`src/rtl/serial_magnitude_comparator.sv`:
```
// Bit-serial magnitude comparator: parallel-loads two operands on start, then
// compares one bit pair per clock (LSB- or MSB-first, unsigned or signed).
module serial_magnitude_comparator #(
   parameter int WIDTH      = 32,
   parameter bit EARLY_EXIT = 1'b1
) (
   input  logic             clk,
   input  logic             rst,
   input  logic             start,
   input  logic [WIDTH-1:0] a_in,
   input  logic [WIDTH-1:0] b_in,
   input  logic             signed_mode,
   input  logic             msb_first,
   output logic             busy,
   output logic             done,
   output logic             L,
   output logic             E,
   output logic             G
);

   localparam int CW = $clog2(WIDTH);
   localparam logic [CW-1:0] LAST = CW'(WIDTH - 1);

   typedef enum logic [1:0] {S_IDLE, S_RUN, S_DONE} state_t;
   typedef enum logic [1:0] {R_EQ, R_LT, R_GT} res_t;

   state_t           r_state;
   state_t           w_next;
   logic [WIDTH-1:0] r_a;
   logic [WIDTH-1:0] r_b;
   logic             r_signed;
   logic             r_msb;
   logic [CW-1:0]    r_cnt;
   res_t             r_res;
   res_t             w_res;
   res_t             w_bit_res;
   logic             r_l;
   logic             r_e;
   logic             r_g;
   logic             w_a_bit;
   logic             w_b_bit;
   logic             w_sign_bit;
   logic             w_diff;
   logic             w_last;

   assign w_a_bit    = r_msb ? r_a[WIDTH-1] : r_a[0];
   assign w_b_bit    = r_msb ? r_b[WIDTH-1] : r_b[0];
   // Sign bit is consumed first when MSB-first, last when LSB-first.
   assign w_sign_bit = r_msb ? (r_cnt == '0) : (r_cnt == LAST);
   assign w_diff     = w_a_bit ^ w_b_bit;
   assign w_bit_res  = (w_a_bit ^ (r_signed & w_sign_bit)) ? R_GT : R_LT;
   assign w_last     = (r_cnt == LAST) || (EARLY_EXIT && r_msb && w_diff);

   always_comb begin
      w_res = r_res;
      if (w_diff && (!r_msb || r_res == R_EQ))
         w_res = w_bit_res;
   end

   always_ff @(posedge clk or negedge rst) begin
      if (!rst)
         r_state <= S_IDLE;
      else
         r_state <= w_next;
   end

   always_comb begin
      w_next = r_state;
      case (r_state)
         S_IDLE:  if (start) w_next = S_RUN;
         S_RUN:   if (w_last) w_next = S_DONE;
         S_DONE:  w_next = S_IDLE;
         default: w_next = S_IDLE;
      endcase
   end

   always_comb begin
      busy = (r_state != S_IDLE);
      done = (r_state == S_DONE);
   end

   always_ff @(posedge clk or negedge rst) begin
      if (!rst) begin
         r_a      <= '0;
         r_b      <= '0;
         r_signed <= 1'b0;
         r_msb    <= 1'b0;
         r_cnt    <= '0;
         r_res    <= R_EQ;
         r_l      <= 1'b0;
         r_e      <= 1'b0;
         r_g      <= 1'b0;
      end else begin
         case (r_state)
            S_IDLE: begin
               if (start) begin
                  r_a      <= a_in;
                  r_b      <= b_in;
                  r_signed <= signed_mode;
                  r_msb    <= msb_first;
                  r_cnt    <= '0;
                  r_res    <= R_EQ;
                  r_l      <= 1'b0;
                  r_e      <= 1'b0;
                  r_g      <= 1'b0;
               end
            end
            S_RUN: begin
               if (r_msb) begin
                  r_a <= {r_a[WIDTH-2:0], 1'b0};
                  r_b <= {r_b[WIDTH-2:0], 1'b0};
               end else begin
                  r_a <= {1'b0, r_a[WIDTH-1:1]};
                  r_b <= {1'b0, r_b[WIDTH-1:1]};
               end
               r_res <= w_res;
               if (w_last) begin
                  r_l <= (w_res == R_LT);
                  r_e <= (w_res == R_EQ);
                  r_g <= (w_res == R_GT);
               end else begin
                  r_cnt <= r_cnt + 1'b1;
               end
            end
            default: ;
         endcase
      end
   end

   assign L = r_l;
   assign E = r_e;
   assign G = r_g;

endmodule
```
`config.mk`:
```
export PLATFORM = asap7
export DESIGN_NAME = serial_magnitude_comparator
export DESIGN_NICKNAME = d
export VERILOG_FILES = /design/src/rtl/serial_magnitude_comparator.sv
export SDC_FILE = /design/constraint.sdc
export NUM_CORES = 1
export LEC_CHECK = 0
export ABC_CLOCK_PERIOD_IN_PS = 450
export BUFFER_PORTS_ARGS = -buffer_cell BUFx2_ASAP7_75t_R
export CORE_ASPECT_RATIO = 1.2
export CORE_MARGIN = 1.5
export CORE_UTILIZATION = 45
export CORNER = BC
export DETAILED_ROUTE_END_ITERATION = 6
export PLACE_DENSITY = 0.76
export SETUP_SLACK_MARGIN = 20.0
export SYNTH_ARGS = -nofsm -noshare
export SYNTH_HDL_FRONTEND = slang
export SYNTH_SLANG_ARGS = --single-unit
```
`constraint.sdc`:
```
# times in ps, capacitances in fF
create_clock -name clk -period 450 [get_ports clk]
set_clock_uncertainty 15 [all_clocks]
set_input_delay 22.5 -clock clk [delete_from_list [all_inputs] [get_ports clk]]
set_output_delay 22.5 -clock clk [all_outputs]
set_load 1 [all_outputs]
```
==> qor.txt, run 1 <==
status -> finished, violations left
failing checks -> hold timing, slew limit
unrepaired setup endpoints after global routing -> false
core area -> 155 um2
setup tns final -> 0 ps
post-route antenna net violation count -> 0
Bufs on Longest Clock Path -> 2
library cells used by synthesis -> 28
# setup viols final -> 0
Worst EP arrival -> 388 ps
Vias -> 5911
f_max -> 2810 MHz
Tightest Pin Transition -> 425 ps
Power Dens Cells -> 23400 nW/um2
leakage power total -> 45.8 nW
maximum VDD drop -> 8.00 mV
Pre-antenna DRT Iters -> 4
vias in the first global route -> 5683
Main synth FF type -> DFFASRHQNx1
xor and xnor fraction of the mapped netlist area -> 0.0111
total power -> 2.17 mW
HP Start -> start
Synth Warn # -> 1
first-pass GRT wire length -> 2500 um
drt total wl -> 1540 um
# port buffers -> 73
Slew Viols, Final -> 75
die area -> 246 um2
worst hold-check path type -> in -> reg
die height -> 16.9 um
area grow syn2layout -> 28.0%
MaxCap Viol Count -> 0
Fill cells -> 826
n_diodes -> 0
die width -> 14.6 um
CP Launch Point -> r_state[1]
endpoint type of the worst setup path -> flip-flop
share of cells above drive strength 1 -> 0.457
DRC Markers -> 0
Synth Area per Inst -> 0.131 um2
routed length per instance -> 1.69 um
Detailed Place HPWL -> 971 um
critical path, cell by cell -> OAI21x1, BUFx6f, AO32x1, AO21x1, BUFx2
ratio of final minimum period to clock period -> 0.791
compound-gate portion of the synthesized area -> 0.296
startpoint types -> flip-flop
CP top delay family -> compound AO/OA/AOI/OAI gates
I/O pins -> 74
via/cell ratio -> 6.50
FP Rows -> 50
Worst path max stage delay -> 73 ps
R2R Path Start -> r_state[1]
PnR worst setup slack -> 93.9 ps
ranking of synthesized cells by area -> DFFASRHQNx1, NAND2x1, OA211x2, OA21x2, AO21x1
area leader, netlist -> DFFASRHQNx1
Cells after Synth -> 549
DP Worst Slack -> 185 ps
simple-gate share of the synthesized area -> 0.204
hold_ws -> -0.302 ps
Worst-Skew Late Latency -> 49 ps
nets -> 874
CTS buffer count -> 9
GR Overflow Total -> 0
H-Tree Depth -> 3
Root Buffer -> BUFx4
post-CTS sizing -> 0
largest net degree at the start of global routing -> 128
adder-cell share of the synthesized area -> 0
GR Util All Layers -> 0.0755
mapped cell area -> 72.2 um2
CP max FO -> 127
GPL Wtd Cong -> 0.522
async set-reset flop share out of synthesis -> 1.00
CTS tree -> done
minimum clock period -> 356 ps
largest family of logic cells by synthesized area -> compound AO/OA/AOI/OAI gates
top-area cell type share of the netlist area -> 0.410
WP buf/inv -> 2
Num Clock Sinks -> 78
Reg clk slew, reported paths -> 22 ps
CP max-delay cell -> AO32x1
Final Hold Viols -> 1
register area share after synthesis -> 0.410
worst relative slew slack -> -0.327
CP Class -> reg -> reg
Req. time, crit path -> 482 ps
DR iter-0 viols -> 170
Initial Util -> 0.465
Yosys reg bits -> 78
## synthesized netlist by cell type (4+ instances only)
master / n
AND2x2: 4
AND3x1: 7
AO21x1: 66
AO32x1: 7
BUFx2: 42
DFFASRHQNx1: 78
INVx1: 45
NAND2x1: 127
NOR2x1: 10
OA211x2: 63
OA21x2: 63
OAI21x1: 4
OR3x1: 5
OR5x1: 4
XNOR2x2: 4
## registers in the layout, indices dropped and copies added (netlist names)
register / flops
r_a: 32
r_b: 32
r_res: 2
r_cnt: 5
r_msb: 1
G: 1
L: 1
E: 1
r_signed: 1
r_state: 2
## report_power, final
part,total (mW),switching [mW],internal (mW)
Combinational,1.36,0.601,0.762
Clock,0.174,0.0955,0.0786
Sequential,0.628,0.151,0.476
Total,2.17,0.848,1.32
## stage by stage
step	area (um2)	std cells	util
6_report	92.4	910	0.595
5_1_grt	92.4	910	0.595
4_1_cts	92.3	909	0.594
3_5_place_dp	80.6	756	0.519
3_3_place_gp	80.6	756	0.519
2_1_floorplan	75.5	626	-
## kinds of logic after synthesis
family                 Yosys count
AO/OA/AOI/OAI                  207
XOR/XNOR                         5
buffers and inverters           94
flip-flops                      78
other                            1
AND/OR/NAND/NOR                164
## cells in the final DEF, fill, tap and decap left out
cell and instances:
AND2x2 4, INVx3 4, AO22x1 1, NOR3x1 1
OA211x2 63, AO221x1 1, BUFx2 211, OR2x2 1
AND5x1 2, XNOR2x2 4, NOR2x1 10, BUFx12 1
XOR2x2 1, NAND2x1 126, BUFx6f 1, DFFASRHQNx1 78
OR3x1 5, NAND2x2 1, AO32x1 7, OA21x2 63
BUFx4 9, OR4x1 2, INVx4 1, BUFx3 3
AO21x1 66, OAI21x1 4, AND3x1 7, TIEHIx1 78
OR5x1 4, NAND3x1 1, INVx1 45, BUFx8 1
AOI21x1 2, INVx2 2
## cell type report
class | count | area, um2 | share of cell area
tie | 78 | 3.41 | 0.0369
multi-input combinational | 376 | 36.9 | 0.399
sequential | 78 | 29.6 | 0.320
clock buffer | 11 | 1.33 | 0.0144
tap | 100 | 2.92 | 0.0316
inverter | 47 | 2.08 | 0.0226
clock inverter | 5 | 0.379 | 0.00410
timing repair buffer | 215 | 15.8 | 0.171
## per-layer routing
layer	up-vias	part of all wire	routed length [um]	global-route usage
M7	-	0	0	0
M6	0	0	0	0
M5	0	0.041	63	0.0260
M4	54	0.088	135	0.0174
M3	327	0.52	798	0.160
M2	3218	0.35	543	0.163
M1	2312	-	-	-
## worst paths after layout
kind,end,slack [ps],depth (start not counted)
setup / recovery,r_b[0],94,5
hold / removal,r_a[31],-0.3,4
setup reg to reg,r_b[0],94,5
hold reg to reg,r_a[12],33,2
max in group asynchronous,r_b[16],326,4
min in group asynchronous,r_a[26],7,3
## tightest hold or removal path: stages
cell and delay [ps]:
BUFx2 13, OA21x2 18, OA211x2 18, AOI21x1 6
## repair_timing
| item | in CTS | in global routing |
|---|---|---|
| hold buffers | 137 | 1 |
| endpoints found under the hold margin | 110 | 1 |
| setup buffers | 0 | 0 |
| setup endpoints to repair | 0 | 0 |
(Power assumes the default switching activity.)
==> inputs of run 2 (changes only) <==
ABC_CLOCK_PERIOD_IN_PS = 310   (was 450)
PLACE_DENSITY = 0.79   (was 0.76)
clock period = 310 ps   (was 450 ps; I/O delays follow)
==> run 2 against run 1 <==
Non-clock buffer count grew 11. The flow finishes with violations (hold timing). Clock-buffer cell count grew 4. Cell count grew 1.2%. Utilization grew 1.1 points. Wire length grew 5.1%. Combinational power grew 46%. Sequential power grew 45%.
==> qor.txt, run 2 (synthesis gave the netlist of run 1 again) <==
n_diodes -> 0 (unchanged)
largest net degree at the start of global routing -> 128 (unchanged)
# port buffers -> 73 (unchanged)
endpoint type of the worst setup path -> flip-flop (unchanged)
CP endpoint -> r_b[22] (was r_b[0])
CP Class -> reg -> reg (unchanged)
Worst EP arrival -> 309 ps (was 388 ps)
FP Rows -> 50 (unchanged)
count of hold-fix buffers inserted at cts -> 144 (was 137)
most frequent cells in the layout -> BUFx2, NAND2x1, DFFASRHQNx1, TIEHIx1, AO21x1 (unchanged)
Req. time, crit path -> 338 ps (was 482 ps)
maximum VDD drop -> 15.5 mV (was 8.00 mV)
DR iter-0 viols -> 176 (was 170)
setup tns final -> 0 ps (unchanged)
Vias -> 6145 (was 5911)
Multi-input gate area -> 36.9 um2 (unchanged)
capturing point of the worst reg2reg path -> r_b[22] (was r_b[0])
startpoint types -> flip-flop (unchanged)
routed length per instance -> 1.76 um (was 1.69 um)
R2R Path Start -> r_state[1] (unchanged)
leakage power total -> 47.2 nW (was 45.8 nW)
Initial Util -> 0.465 (unchanged)
die area -> 246 um2 (unchanged)
worst relative slew slack -> 0.316 (was -0.327)
Slew Viols, Final -> 0 (was 75)
M4 wire len -> 163 um (was 135 um)
M2 Routed Length -> 555 um (was 543 um)
Register-to-Register Setup Slack -> 29 ps (was 94 ps)
grt M2 use -> 0.173 (was 0.163)
H-Tree Depth -> 3 (unchanged)
M3 routed WL -> 828 um (was 798 um)
Fill cells -> 780 (was 826)
Root Buffer -> BUFx4 (unchanged)
nets -> 885 (was 874)
Bufs on Longest Clock Path -> 2 (unchanged)
commonest non-fill, non-tap cell in the layout -> BUFx2 (unchanged)
Pre-antenna DRT Iters -> 4 (unchanged)
hold_ws -> -0.0711 ps (was -0.302 ps)
M3 Use GR -> 0.167 (was 0.160)
PnR worst setup slack -> 29.1 ps (was 93.9 ps)
failing checks -> hold timing (was hold timing, slew limit)
drt total wl -> 1620 um (was 1540 um)
minimum clock period -> 281 ps (was 356 ps)
vias in the first global route -> 5935 (was 5683)
I/O pins -> 74 (unchanged)
worst hold-check path type -> in -> async (was in -> reg)
biggest regs -> r_a x32, r_b x32, r_cnt x5 (unchanged)
M4 usage -> 0.0205 (was 0.0174)
Most Crowded Layer GR -> M2 (unchanged)
worst r2r path cells -> 4 (was 5)
MaxCap Viol Count -> 0 (unchanged)
CTS tree -> done (unchanged)
post-route antenna net violation count -> 0 (unchanged)
Num Clock Sinks -> 78 (unchanged)
Detailed Place HPWL -> 1010 um (was 971 um)
Post-CTS Setup Repair Bufs -> 0 (unchanged)
DRC Markers -> 0 (unchanged)
GR Util All Layers -> 0.0805 (was 0.0755)
CP Launch Point -> r_state[1] (unchanged)
unrepaired setup endpoints after global routing -> false (unchanged)
Power Dens Cells -> 34000 nW/um2 (was 23400 nW/um2)
GR Overflow Total -> 0 (unchanged)
Final Hold Viols -> 1 (unchanged)
post-CTS sizing -> 0 (unchanged)
die height -> 16.9 um (unchanged)
first-pass GRT wire length -> 2650 um (was 2500 um)
f_max -> 3560 MHz (was 2810 MHz)
CTS buffer count -> 9 (unchanged)
GPL Wtd Cong -> 0.534 (was 0.522)
area grow syn2layout -> 30.4% (was 28.0%)
FF/Latch Area -> 29.6 um2 (unchanged)
Worst-Skew Late Latency -> 47 ps (was 49 ps)
core area -> 155 um2 (unchanged)
Tightest Pin Transition -> 219 ps (was 425 ps)
ratio of final minimum period to clock period -> 0.906 (was 0.791)
die width -> 14.6 um (unchanged)
total power -> 3.20 mW (was 2.17 mW)
status -> finished, violations left (unchanged)
share of cells above drive strength 1 -> 0.464 (was 0.457)
CP max FO -> 65 (was 127)
via/cell ratio -> 6.67 (was 6.50)
# setup viols final -> 0 (unchanged)
Reg clk slew, reported paths -> 18 ps (was 22 ps)
DP Worst Slack -> 62.6 ps (was 185 ps)
## run 2: worst min path at each step
stage / depth (start not counted) / slack (ps) / to / start
floorplan: 0 / -16 / E / rst
global placement: 2 / 16 / r_msb / msb_first
detailed placement: 2 / 16 / r_msb / msb_first
CTS: 5 / 0.2 / r_b[0] / b_in[0]
global route: 5 / 0.6 / r_a[3] / a_in[3]
finish: 5 / -0.07 / r_a[20] / rst
## run 2: through the flow
stage / hold WS (ps) / cells / instance area (um2) / util
floorplan: -16.4 / 626 / 75.5 / -
global placement: 15.6 / 760 / 81.4 / 0.524
detailed placement: 15.6 / 760 / 81.4 / 0.524
CTS: 0.222 / 920 / 94.0 / 0.605
global route: 0.604 / 921 / 94.1 / 0.606
finish: -0.0711 / 921 / 94.1 / 0.606
## run 2: metal layers
layer  up-vias  part of all wire
M5           0             0.044
M3         411              0.51
M1        2334                 -
M6           0                 0
M7           -                 0
M2        3336              0.34
M4          64              0.10
## run 2: layout make-up
cell class                 instances  area share
inverter                          47      0.0222
clock buffer                      15      0.0217
tap                              100      0.0310
sequential                        78       0.314
multi-input combinational        376       0.392
tie                               78      0.0363
clock inverter                     1    0.000775
timing repair buffer             226       0.181
## run 2: power by group
group,internal [mW],switching [mW],total (mW)
clock network,0.169,0.131,0.300
logic,1.10,0.890,1.99
registers,0.692,0.220,0.912
## run 2: worst max-delay path: stages, from the launching register on
cell         delay, ps
DFFASRHQNx1         67
AND2x2              54
OA211x2             65
AO21x1              17
OA21x2              17
